## src/rtl/alarm_set_pkg.sv

```systemverilog
// Shared types and BCD helpers for the front-panel alarm/time entry controller.
// Working values are kept as packed BCD digit pairs: hours {tens[1:0],units[3:0]}, minutes {tens[2:0],units[3:0]}.
package alarm_set_pkg;

  typedef enum logic [1:0] {
    IDLE   = 2'd0,
    EDIT_H = 2'd1,
    EDIT_M = 2'd2,
    COMMIT = 2'd3
  } state_t;

  typedef enum logic [1:0] {
    FIELD_NONE  = 2'd0,
    FIELD_HOURS = 2'd1,
    FIELD_MINS  = 2'd2
  } field_t;

  localparam logic [7:0] HOUR_MAX_BCD = 8'h23;
  localparam logic [6:0] MIN_MAX_BCD  = 7'h59;

  // Anything at or beyond the top value (including junk seeds like 25 or 61) wraps to 00.
  function automatic logic [5:0] next_hours(input logic [5:0] h);
    if ({2'b00, h} >= HOUR_MAX_BCD) return 6'h00;
    if (h[3:0] >= 4'd9)             return {h[5:4] + 2'd1, 4'd0};
    return {h[5:4], h[3:0] + 4'd1};
  endfunction

  function automatic logic [6:0] next_minutes(input logic [6:0] m);
    if (m >= MIN_MAX_BCD) return 7'h00;
    if (m[3:0] >= 4'd9)   return {m[6:4] + 3'd1, 4'd0};
    return {m[6:4], m[3:0] + 4'd1};
  endfunction

endpackage

```

## src/rtl/btn_repeat.sv

```systemverilog
// Rising-edge detector with hold-to-repeat: 'rise' on the press, then 'step' after REPEAT_DLY
// cycles held and every REPEAT_RATE cycles after that until release.
module btn_repeat #(
  parameter int REPEAT_DLY  = 50,
  parameter int REPEAT_RATE = 10
) (
  input  logic clk,
  input  logic reset_n,
  input  logic level,
  output logic rise,
  output logic step
);

  localparam int CMAX = (REPEAT_DLY > REPEAT_RATE) ? REPEAT_DLY : REPEAT_RATE;
  localparam int CW   = $clog2(CMAX + 1);
  localparam logic [CW-1:0] DLY_C  = CW'(REPEAT_DLY);
  localparam logic [CW-1:0] RATE_C = CW'(REPEAT_RATE);
  localparam logic [CW-1:0] ONE_C  = CW'(1);

  logic          prev;
  logic          armed;
  logic          held;
  logic          repeating;
  logic [CW-1:0] cnt;

  // 'armed' masks the first cycle after reset so a button already down gives no edge.
  assign rise = level & ~prev & armed;
  assign step = held & level & (cnt == (repeating ? RATE_C : DLY_C));

  // NOTE: sequential state uses non-blocking assignments so every register samples pre-edge values.
  always_ff @(posedge clk or negedge reset_n) begin
    if (!reset_n) begin
      prev      <= 1'b0;
      armed     <= 1'b0;
      held      <= 1'b0;
      repeating <= 1'b0;
      cnt       <= '0;
    end else begin
      prev  <= level;
      armed <= 1'b1;
      if (rise) begin
        held      <= 1'b1;
        repeating <= 1'b0;
        cnt       <= ONE_C;
      end else if (!level) begin
        held      <= 1'b0;
        repeating <= 1'b0;
        cnt       <= '0;
      end else if (held) begin
        if (step) begin
          repeating <= 1'b1;
          cnt       <= ONE_C;
        end else begin
          cnt <= cnt + ONE_C;
        end
      end
    end
  end

endmodule

```

## src/rtl/alarm_time_setter.sv

```systemverilog
// Button-driven HH:MM edit session seeded from the running clock, ending in one load strobe
// to either the time or the alarm register of alarm_clock.
module alarm_time_setter
  import alarm_set_pkg::*;
#(
  parameter int LD_HOLD     = 1,
  parameter int REPEAT_DLY  = 50,
  parameter int REPEAT_RATE = 10,
  parameter int IDLE_TMO    = 1000
) (
  input  logic       clk,
  input  logic       reset_n,
  input  logic       btn_mode,
  input  logic       btn_inc,
  input  logic       btn_cancel,
  input  logic       sel_alarm,
  input  logic [1:0] cur_H1,
  input  logic [3:0] cur_H0,
  input  logic [2:0] cur_M1,
  input  logic [3:0] cur_M0,
  output logic [1:0] H_in1,
  output logic [3:0] H_in0,
  output logic [2:0] M_in1,
  output logic [3:0] M_in0,
  output logic       LD_time,
  output logic       LD_alarm,
  output logic       editing,
  output logic [1:0] field
);

  localparam int TW = $clog2(IDLE_TMO + 1);
  localparam int HW = $clog2(LD_HOLD + 1);
  localparam logic [TW-1:0] TMO_LAST  = TW'(IDLE_TMO - 1);
  localparam logic [HW-1:0] HOLD_LAST = HW'(LD_HOLD - 1);

  state_t        state, state_nx;
  logic          mode_prev, cancel_prev, armed;
  logic          mode_rise, cancel_rise, inc_rise, inc_step;
  logic          do_inc, activity, in_edit, timeout, hold_done;
  logic          tgt;
  logic [TW-1:0] tmo_cnt;
  logic [HW-1:0] hold_cnt;

  btn_repeat #(
    .REPEAT_DLY (REPEAT_DLY),
    .REPEAT_RATE(REPEAT_RATE)
  ) u_inc (
    .clk    (clk),
    .reset_n(reset_n),
    .level  (btn_inc),
    .rise   (inc_rise),
    .step   (inc_step)
  );

  assign mode_rise   = btn_mode & ~mode_prev & armed;
  assign cancel_rise = btn_cancel & ~cancel_prev & armed;
  assign activity    = mode_rise | cancel_rise | inc_rise | inc_step;
  assign in_edit     = (state == EDIT_H) || (state == EDIT_M);
  assign timeout     = in_edit & ~activity & (tmo_cnt == TMO_LAST);
  assign hold_done   = (hold_cnt == HOLD_LAST);
  // cancel > mode > inc: an increment landing with either other edge is discarded.
  assign do_inc      = (inc_rise | inc_step) & ~mode_rise & ~cancel_rise;

  always_ff @(posedge clk or negedge reset_n) begin
    if (!reset_n) begin
      state       <= IDLE;
      mode_prev   <= 1'b0;
      cancel_prev <= 1'b0;
      armed       <= 1'b0;
      tmo_cnt     <= '0;
      hold_cnt    <= '0;
    end else begin
      state       <= state_nx;
      mode_prev   <= btn_mode;
      cancel_prev <= btn_cancel;
      armed       <= 1'b1;
      tmo_cnt     <= (!in_edit || activity) ? '0 : tmo_cnt + TW'(1);
      hold_cnt    <= (state != COMMIT) ? '0 : hold_cnt + HW'(1);
    end
  end

  always_comb begin
    state_nx = state;
    case (state)
      IDLE:    if (mode_rise) state_nx = EDIT_H;
      EDIT_H:  if (cancel_rise || timeout) state_nx = IDLE;
               else if (mode_rise)         state_nx = EDIT_M;
      EDIT_M:  if (cancel_rise || timeout) state_nx = IDLE;
               else if (mode_rise)         state_nx = COMMIT;
      COMMIT:  if (hold_done) state_nx = IDLE;
      default: state_nx = IDLE;
    endcase
  end

  // Working digits are held after the session so alarm_clock sees stable values around the strobe.
  always_ff @(posedge clk or negedge reset_n) begin
    if (!reset_n) begin
      H_in1 <= '0;
      H_in0 <= '0;
      M_in1 <= '0;
      M_in0 <= '0;
      tgt   <= 1'b0;
    end else if (state == IDLE && mode_rise) begin
      H_in1 <= cur_H1;
      H_in0 <= cur_H0;
      M_in1 <= cur_M1;
      M_in0 <= cur_M0;
      tgt   <= sel_alarm;
    end else if (state == EDIT_H && do_inc) begin
      {H_in1, H_in0} <= next_hours({H_in1, H_in0});
    end else if (state == EDIT_M && do_inc) begin
      {M_in1, M_in0} <= next_minutes({M_in1, M_in0});
    end
  end

  // NOTE: every output gets a default before the case so no path infers a latch.
  always_comb begin
    editing  = 1'b0;
    field    = FIELD_NONE;
    LD_time  = 1'b0;
    LD_alarm = 1'b0;
    case (state)
      EDIT_H: begin
        editing = 1'b1;
        field   = FIELD_HOURS;
      end
      EDIT_M: begin
        editing = 1'b1;
        field   = FIELD_MINS;
      end
      COMMIT: begin
        editing  = 1'b1;
        LD_time  = ~tgt;
        LD_alarm = tgt;
      end
      default: ;
    endcase
  end

endmodule

```

## config.mk

```make
export PLATFORM = asap7
export DESIGN_NAME = alarm_time_setter
export DESIGN_NICKNAME = d
export VERILOG_FILES = /design/src/rtl/alarm_set_pkg.sv /design/src/rtl/btn_repeat.sv /design/src/rtl/alarm_time_setter.sv
export SDC_FILE = /design/constraint.sdc
export NUM_CORES = 1
export LEC_CHECK = 0
export BUFFER_PORTS_ARGS = -buffer_cell BUFx2_ASAP7_75t_R
export CAP_MARGIN = 30
export CORE_MARGIN = 1
export CORE_UTILIZATION = 35
export CORNER = BC
export CTS_CLUSTER_SIZE = 30
export DETAILED_ROUTE_END_ITERATION = 10
export PLACE_DENSITY = 0.53
export SLEW_MARGIN = 20
export SYNTH_ARGS = -nofsm -noshare
export SYNTH_HDL_FRONTEND = slang
export SYNTH_SLANG_ARGS = --single-unit
```

## constraint.sdc

```tcl
# times in ps, capacitances in fF
create_clock -name clk -period 244 [get_ports clk]
set_clock_uncertainty 15 [all_clocks]
set_input_delay 61 -clock clk [delete_from_list [all_inputs] [get_ports clk]]
set_output_delay 61 -clock clk [all_outputs]
set_load 1 [all_outputs]
```

* Word level (Yosys, flattened, before mapping)
Index checks and enable logic that the tools add are counted.
Operators by class: reduce and logical (&&, ||, !) cells 18, equality and inequality tests 14, add/subtract/negate cells 7, bitwise operators 23, order comparisons 4, muxes and demuxes 58
Operators by type and width (number):
- $mux 6 | 9
- $mux 7 | 4
- $mux 1 | 26
- $mux 4 | 5
- $mux 2 | 8
- $and 1x1->1 | 12
- $add 10x1->10 const B | 1
- $eq 10x10->1 const B | 1
- $mux 10 | 1
- $mux 3 | 3
- $add 4x1->4 const B | 2
- $ge 4x4->1 const B | 2
- $ne 2x2->1 const B | 4
- $pmux 2 s4 | 1
- $ge 7x7->1 const B | 1
- $not 1->1 | 7
- $add 6x1->6 const B | 1
- $eq 6x6->1 | 1
- $ge 6x6->1 const B | 1
- $ne 3x1->1 const B | 2
- $ne 3x2->1 const B | 2
- $reduce_and 2->1 | 3
- $reduce_bool 3->1 | 2
- $eq 2x2->1 const B | 2
- 15 further kinds | 23
Storage, ports and cells: logic and storage cells 139, bits of input ports 19, bits in registers 39, output and inout port bits 18

* Logic depth before layout (Yosys ltp)
Gate-level depths: netlist of run 1.
depth in word-level cells 19, depth in mapped cells 8, depth with buffers taken out 6

* By module
A second synthesis of run 1 with hierarchy kept.
Second synthesis, totals: cell total of the unflattened synthesis 242, area, all modules 34.409 sq um
Modules (own cells, without submodules):
- alarm_time_setter | seq. area each 11.372 sq um, area each 26.696 sq um, cells each 189, times used 1
- btn_repeat | seq. area each 3.791 sq um, area each 7.713 sq um, cells each 53, times used 1

* Worst setup path after synthesis of run 1
OpenSTA, ideal clock, no wires.
kind register -> register, start reg u_inc.held, end reg M_in0[0], library setup time 14.8 ps, path buffers 2, data arrival time 197.6 ps, path slack 16.5 ps, required time 214.2 ps, period minus slack after synthesis 227.5 ps, stages on the path, launching flop included 9, cell sequence DFFASRHQNx1 -> INVx1 -> AND5x1 -> OA21x2 -> BUFx6f -> OA211x2 -> BUFx6f -> AND5x2 -> AO221x2
Between the ends: cells in the longest elaborated chain, start to end 8, elaborated cells between the ends (all ways) 10, those cells by class eq/ne (1); bitwise (5); reduce/logical (4)
Ends and longest elaborated chain:
- start: declaration | line btn_repeat.sv:22 | logic held;
- start signal: assignment | line btn_repeat.sv:35 | held <= 1'b0;
- start signal: assignment | line btn_repeat.sv:42 | held <= 1'b1;
- start signal: assignment | line btn_repeat.sv:46 | held <= 1'b0;
- $and 1x1->1 (*) (2 in series) | line btn_repeat.sv:28 | assign step = held & level & (cnt == (repeating ? RATE_C : DLY_C));
- $or 1x1->1 (*) | line alarm_time_setter.sv:62 | assign do_inc = (inc_rise | inc_step) & ~mode_rise & ~cancel_rise;
- $and 1x1->1 (*) (2 in series) | line alarm_time_setter.sv:62
- $logic_and 1x1->1 (on tied branches) | line alarm_time_setter.sv:109, alarm_time_setter.sv:111
- $ne 2x2->1 (no source line) / $reduce_bool 2->1 (equally long branches)
- $reduce_and 2->1 (no source line) (*)
- end signal: assignment | line alarm_time_setter.sv:107 | M_in0 <= cur_M0;
- end signal: assignment | line alarm_time_setter.sv:112 | {M_in1, M_in0} <= next_minutes({M_in1, M_in0});
- end: declaration | line alarm_time_setter.sv:24 | output logic [3:0] M_in0,
Mark *: on every way between the ends. The rest lies on a longest branch, timed or not. A chain may end at the register's enable or synchronous reset.

* Worst setup path after layout of run 1
start reg state[1], end out LD_time
Between the ends: cells in the longest elaborated chain, start to end 2
Ends and longest elaborated chain:
- start: declaration | line alarm_time_setter.sv:36 | state_t state, state_nx;
- start signal: assignment | line alarm_time_setter.sv:73 | state <= state_nx;
- $eq 2x2->1 | line alarm_time_setter.sv:122 | case (state)
- $mux 1 | line alarm_time_setter.sv:122
- end: declaration | line alarm_time_setter.sv:25 | output logic LD_time,
No other way between the ends.

==> reports/qor.csv, run 1 <==
stage,metric,value,unit
logic_synthesis,Synth Warn #,1,
logic_synthesis,Area contributors post-synth,"DFFASRHQNx1 (44%), AND3x1 (4.4%), OR3x1 (4.4%)",
logic_synthesis,Post-synth ARST share,100,%
timing,final worst-path cycle share,93.3,%
timing,Max-Slew Margin vs Limit,60.1,%
grt,remaining global-route overflow,0,
timing,RSZ-0062 raised after global routing,false,
pwr,pwr/cell area,23900,nW/um2
finish,Layout Cells excl Fill,398,
drt,final wirelength,657,um
finish,fraction of layout cells with a size suffix above 1,36.3,%
placement,placed cells,388,
pwr,Max IR drop VDD,6.23,mV
floorplan,die height,11.8,um
critical_path,CP Class,reg2out,
floorplan,IO Pins,37,
clocking,Longest Clk Path Bufs,2,
run_status,status,finished clean,
logic_synthesis,largest family of logic cells by synthesized area,simple AND/OR/NAND/NOR gates,
drt,Initial DRC Count,63,
grt,M4 usage,1.72,%
logic_synthesis,Yosys reg bits,39,
logic_synthesis,"top cells by count, synth","DFFASRHQNx1 (39), INVx1 (28), AND3x1 (17), OR3x1 (17), NAND2x1 (16)",
logic_synthesis,Synth cell types,38,
critical_path,CP arrival,152,ps
clocking,CTS buffer count,5,
hold_path,min-delay worst type,in2reg,
finish,Layout Nets,347,
clocking,"Clk Latency, worst-skew pair",39,ps
timing,maximum operating frequency,4390,MHz
timing,Setup-failing EPs final,0,
floorplan,row count,35,
finish,n_diodes,0,
logic_synthesis,Synth Cell Area,33.6,um2
hold_path,hold_sp,btn_cancel,
logic_synthesis,post-synthesis xor/xnor area fraction,3.82,%
drt,ANT nets after route,0,
timing,fin crit period,228,ps
logic_synthesis,"Top FF cell, synth",DFFASRHQNx1,
grt,GRT Util Overall,5.90,%
logic_synthesis,area share of fa/ha/maj cells after synthesis,0,%
critical_path,crit path max fanout,4,
floorplan,full die area,139,um2
critical_path,Startpoint Class,flop,
logic_synthesis,Simple-Gate Fraction of Synth Area,26.6,%
grt,GR peak layer,M2,
logic_synthesis,cell with the most instances after synthesis,DFFASRHQNx1,
timing,"Slew Viols, Final",0,
clocking,clock sinks,39,
logic_synthesis,top cell type's share of synthesized area,44.0,%
floorplan,Core Footprint,91.9,um2
logic_synthesis,Compound-Gate Fraction of Synth Area,18.6,%
placement,Final HPWL DP,502,um
floorplan,initial core utilization,36.6,%
critical_path,Critical Path Start,state[1],
drt,drt pass-1 iters,3,
placement,IO buf count,36,
timing,TNS Setup,0,ps
timing,WHS,4.45,ps
critical_path,Setup crit end kind,output port,
grt,GRT M2 Usage,13.9,%
logic_synthesis,sequential area share after synthesis,44.0,%
drt,Residual DRC,0,
clocking,htree depth,2,
logic_synthesis,Post-Synthesis Cells,237,
clocking,Post-CTS Setup Bufs,3,
grt,largest net degree at the start of global routing,40,
clocking,clk slew on worst S/H paths,27,ps
clocking,# hold bufs at CTS,0,
floorplan,Die X,11.8,um
pwr,Lkg Pwr,20.4,nW
finish,filler cell count,513,
grt,vias in the first global route,2288,
clocking,post-cts sizing count,0,
placement,RePlAce Congestion,0.525,
drt,Via density,6.18,
logic_synthesis,post-synth top area cell,DFFASRHQNx1,
critical_path,critical path required time,168,ps
critical_path,worst r2r src,state[1],
grt,routing usage on M3,11.5,%
timing,measured slew at the worst slew-check pin,128,ps
drt,mean routed wirelength per cell,1.65,um
clocking,CTS tree,done,
timing,final hold viol count,0,
grt,first-pass GRT wire length,1060,um
flow_run,max_cap viols,0,
clocking,CTS root buffer,BUFx2,
drt,via count,2458,
finish,P&R area growth vs syn,23.3,%
logic_synthesis,synthesized area per cell,0.142,um2
-- final timing paths --
check / endpoint / slack [ps] / cells after the start
setup / recovery: LD_time / 16 / 4
hold / removal: cancel_prev / 4 / 1
setup reg to reg: H_in1[0] / 21 / 8
hold reg to reg: M_in1[2] / 32 / 1
max in group asynchronous: tmo_cnt[0] / 161 / 1
min in group asynchronous: M_in0[3] / 27 / 1
-- per-stage QoR --
| stage | utilization (%) | area (um2) | power (mW) | setup slack, ps |
|---|---|---|---|---|
| finish | 45.1 | 41.4 | 0.991 | 16.3 |
| global placement | 44.0 | 40.4 | 0.837 | 12.5 |
| floorplan | - | 35.3 | 0.715 | 16.5 |
| global route | 45.1 | 41.4 | 1.03 | 9.26 |
| detailed placement | 44.0 | 40.4 | 0.835 | 11.9 |
| CTS | 45.1 | 41.4 | 0.999 | 15.4 |
-- metal layers --
metal  wire length (um)  vias to the layer above
M1                    -                      963
M2                  287                     1382
M3                  309                       94
M4                   40                       19
M5                   20                        0
M6                    0                        0
M7                    0                        -
-- where the power goes --
part / total [mW] / internal (mW) / leakage (nW) / switching, mW
logic: 0.497 / 0.270 / 15.6 / 0.226
registers: 0.341 / 0.266 / 4.22 / 0.0750
clock network: 0.153 / 0.0738 / 0.598 / 0.0788
total: 0.991 / 0.611 / 20.4 / 0.380
-- worst max-delay path, stage by stage, from the launching register on --
cell and delay (ps):
DFFASRHQNx1 54, BUFx3 21, NOR2x1 9, AND2x2 15, BUFx2 13
-- cells by family after synthesis --
logic type,after synthesis
AND/OR/NAND/NOR,95
buffers and inverters,40
other,1
AO/OA/AOI/OAI,54
XOR/XNOR,8
flip-flops,39
-- layout by cell type (no fill, tap or decap), types with 4 or more instances in the layout --
cell / synthesis / final
AO21x1: 10 / 10
DFFASRHQNx1: 39 / 39
XOR2x2: 5 / 5
OAI21x1: 8 / 8
BUFx2: 2 / 41
OR3x1: 17 / 17
AND3x1: 17 / 17
TIEHIx1: 1 / 40
OR2x2: 7 / 7
INVx1: 28 / 28
OA21x2: 9 / 9
AND2x2: 14 / 14
AOI21x1: 4 / 4
BUFx3: 3 / 17
OR4x1: 4 / 4
OA211x2: 8 / 8
AND4x1: 6 / 6
NAND2x1: 16 / 16
NOR2x1: 6 / 6
-- flip-flops by register name, summed over array words and instances (netlist names), 2 cells and up --
name / count
state: 2
H_in0: 4
tmo_cnt: 10
M_in0: 4
H_in1: 2
u_inc.cnt: 6
M_in1: 3
-- cell type report --
type	count	area [um2]	share of cell area, %
multi-input combinational	157	16.5	39.8
tap	70	2.04	4.93
timing repair buffer	53	4.11	9.93
sequential	39	14.8	35.7
clock buffer	7	0.773	1.87
tie	40	1.75	4.22
inverter	32	1.49	3.59
Note: power is estimated with default switching activity, not from simulation.
==> run 2, diff against run 1 <==
- SETUP_SLACK_MARGIN: unset -> 40.0
==> run 2 against run 1 <==
  * Total power is 14% higher
  * Critical path type unchanged
  * Final cell count is 12% higher
  * Non-clock buffer count is 45 higher
  * Via count is 9.8% higher
  * Routed wire length is 7.0% higher
  * Largest cell class unchanged
==> reports/qor.csv, run 2 (synthesized netlist as in run 1, its figures left out) <==
stage,metric,value,unit,change
finish,n_diodes,0,,unchanged
floorplan,Die X,11.8,um,unchanged
clocking,Longest Clk Path Bufs,2,,unchanged
timing,Setup-failing EPs final,0,,unchanged
drt,Residual DRC,0,,unchanged
clocking,"Clk Latency, worst-skew pair",39,ps,about the same
finish,fraction of layout cells with a size suffix above 1,46.1,%,was 36.3%
critical_path,Critical Path Start,state[1],,unchanged
grt,first-pass GRT wire length,1140,um,was 1060 um
critical_path,Setup crit end kind,output port,,unchanged
grt,largest net degree at the start of global routing,40,,unchanged
placement,Placed Area,40.4,um2,unchanged
hold_path,hold_sp,btn_mode,,was btn_cancel
critical_path,critical path required time,168,ps,about the same
placement,Final HPWL DP,484,um,was 502 um
floorplan,row count,35,,unchanged
placement,placed cells,387,,was 388
finish,most frequent cells in the layout,"BUFx3 (66), TIEHIx1 (40), DFFASRHQNx1 (39)",,"was BUFx2 (41), TIEHIx1 (40), DFFASRHQNx1 (39)"
run_status,status,finished clean,,unchanged
drt,drt pass-1 iters,4,,was 3
critical_path,worst r2r src,state[0],,was state[1]
critical_path,Reg2Reg Depth,7,,was 8
drt,final wirelength,703,um,was 657 um
timing,TNS Setup,0,ps,unchanged
clocking,clock sinks,39,,unchanged
clocking,CTS tree,done,,unchanged
drt,Via density,6.06,,was 6.18
hold_path,hold endpoint,mode_prev,,was cancel_prev
drt,ANT nets after route,0,,unchanged
pwr,Max IR drop VDD,6.81,mV,was 6.23 mV
critical_path,CP Class,reg2out,,unchanged
critical_path,CP arrival,150,ps,was 152 ps
placement,RePlAce Congestion,0.529,,was 0.525
finish,"most common cell after layout, fill and taps aside",BUFx3,,was BUFx2
clocking,CTS root buffer,BUFx2,,unchanged
timing,fin crit period,226,ps,was 228 ps
floorplan,full die area,139,um2,unchanged
drt,via count,2698,,was 2458
critical_path,crit path max fanout,3,,was 4
finish,P&R area growth vs syn,37.3,%,was 23.3%
timing,maximum operating frequency,4430,MHz,was 4390 MHz
finish,"final std cell area, no fill",46.1,um2,was 41.4 um2
timing,"Slew Viols, Final",0,,unchanged
timing,final worst-path cycle share,92.5,%,was 93.3%
timing,measured slew at the worst slew-check pin,132,ps,was 128 ps
finish,Layout Nets,393,,was 347
drt,mean routed wirelength per cell,1.58,um,was 1.65 um
finish,footprint of the multi-input gates,16.9,um2,was 16.5 um2
finish,filler cell count,549,,was 513
grt,GRT Util Overall,6.32,%,was 5.90%
timing,RSZ-0062 raised after global routing,true,,was false
finish,biggest regs,"tmo_cnt (10), u_inc.cnt (6)",,unchanged
hold_path,Hold Path Depth,1,,unchanged
clocking,CTS buffer count,5,,unchanged
finish,register area,14.8,um2,unchanged
clocking,htree depth,2,,unchanged
critical_path,worst flop-to-flop path endpoint,H_in0[3],,was H_in1[0]
floorplan,die height,11.8,um,unchanged
finish,Layout Cells excl Fill,445,,was 398
flow_run,max_cap viols,0,,unchanged
pwr,pwr/cell area,24500,nW/um2,was 23900 nW/um2
drt,Initial DRC Count,68,,was 63
timing,final hold viol count,0,,unchanged
grt,remaining global-route overflow,0,,unchanged
critical_path,Startpoint Class,flop,,unchanged
clocking,clk slew on worst S/H paths,28,ps,was 27 ps
grt,vias in the first global route,2506,,was 2288
pwr,Lkg Pwr,26.2,nW,was 20.4 nW
floorplan,initial core utilization,36.6,%,unchanged
critical_path,R2R Setup Slk,31,ps,was 21 ps
finish,Biggest register,tmo_cnt,,unchanged
floorplan,IO Pins,37,,unchanged
floorplan,Core Footprint,91.9,um2,unchanged
placement,IO buf count,36,,unchanged
timing,Max-Slew Margin vs Limit,58.7,%,was 60.1%
hold_path,min-delay worst type,in2reg,,unchanged
finish,max reg flops,10,,unchanged
-- run 2: power by group --
part	switching, mW	leakage (nW)	internal [mW]	total (mW)
Sequential	0.0578	4.22	0.266	0.324
Clock	0.0817	0.533	0.0658	0.148
Combinational	0.276	21.5	0.382	0.658
Total	0.416	26.2	0.714	1.13
-- run 2: worst max path at each step --
stage          slack [ps]        to  cells past startpoint
2_1_floorplan          17  M_in0[0]                      8
4_1_cts                16  LD_alarm                      4
5_1_grt                11  LD_alarm                      4
6_report               18  LD_alarm                      4
3_5_place_dp           11  M_in0[0]                      6
3_3_place_gp           12  M_in0[0]                      6
-- run 2: area by class of cell --
type                    count  share of cell area, %
clock buffers               8                   1.61
inverters                  32                   3.32
multi-input cells         158                   36.6
flip-flops and latches     39                   32.0
well taps                  70                   4.42
tie cells                  40                   3.79
repair buffers             98                   18.2
-- run 2: layer usage --
layer | vias up | part of all wire [%] | wire (um) | GRT usage [%]
M1 | 1058 | - | - | -
M2 | 1524 | 40 | 284 | 14.1
M3 | 93 | 49 | 345 | 12.8
M4 | 23 | 7.0 | 49 | 1.86
M5 | 0 | 3.3 | 23 | 2.14
M6 | 0 | 0 | 0 | 0
M7 | - | 0 | 0 | 0
-- run 2: critical path, stage by stage, from the launching register on --
cell         delay [ps]
DFFASRHQNx1          51
BUFx3                21
OR3x1                20
INVx1                 6
BUFx3                12
-- run 2: timing repair --
item                                   in CTS  in global routing
endpoints found under the hold margin       0                  1
pin swaps                                   9                 17
setup endpoints to repair                  34                 36
gates resized for setup                    10                  8
cloned                                      1                  0
setup buffers                              30                 18
hold buffers                                0                  1
-- run 2: per-stage QoR --
stage	total power [mW]	hold WS [ps]	setup slack (ps)	utilization [%]
3_5_place_dp	0.829	28.8	10.7	44.0
2_1_floorplan	0.715	26.1	16.7	-
6_report	1.13	4.58	18.4	50.2
5_1_grt	1.17	1.92	11.1	50.2
3_3_place_gp	0.829	28.1	12.2	44.0
4_1_cts	1.07	2.54	16.4	48.3
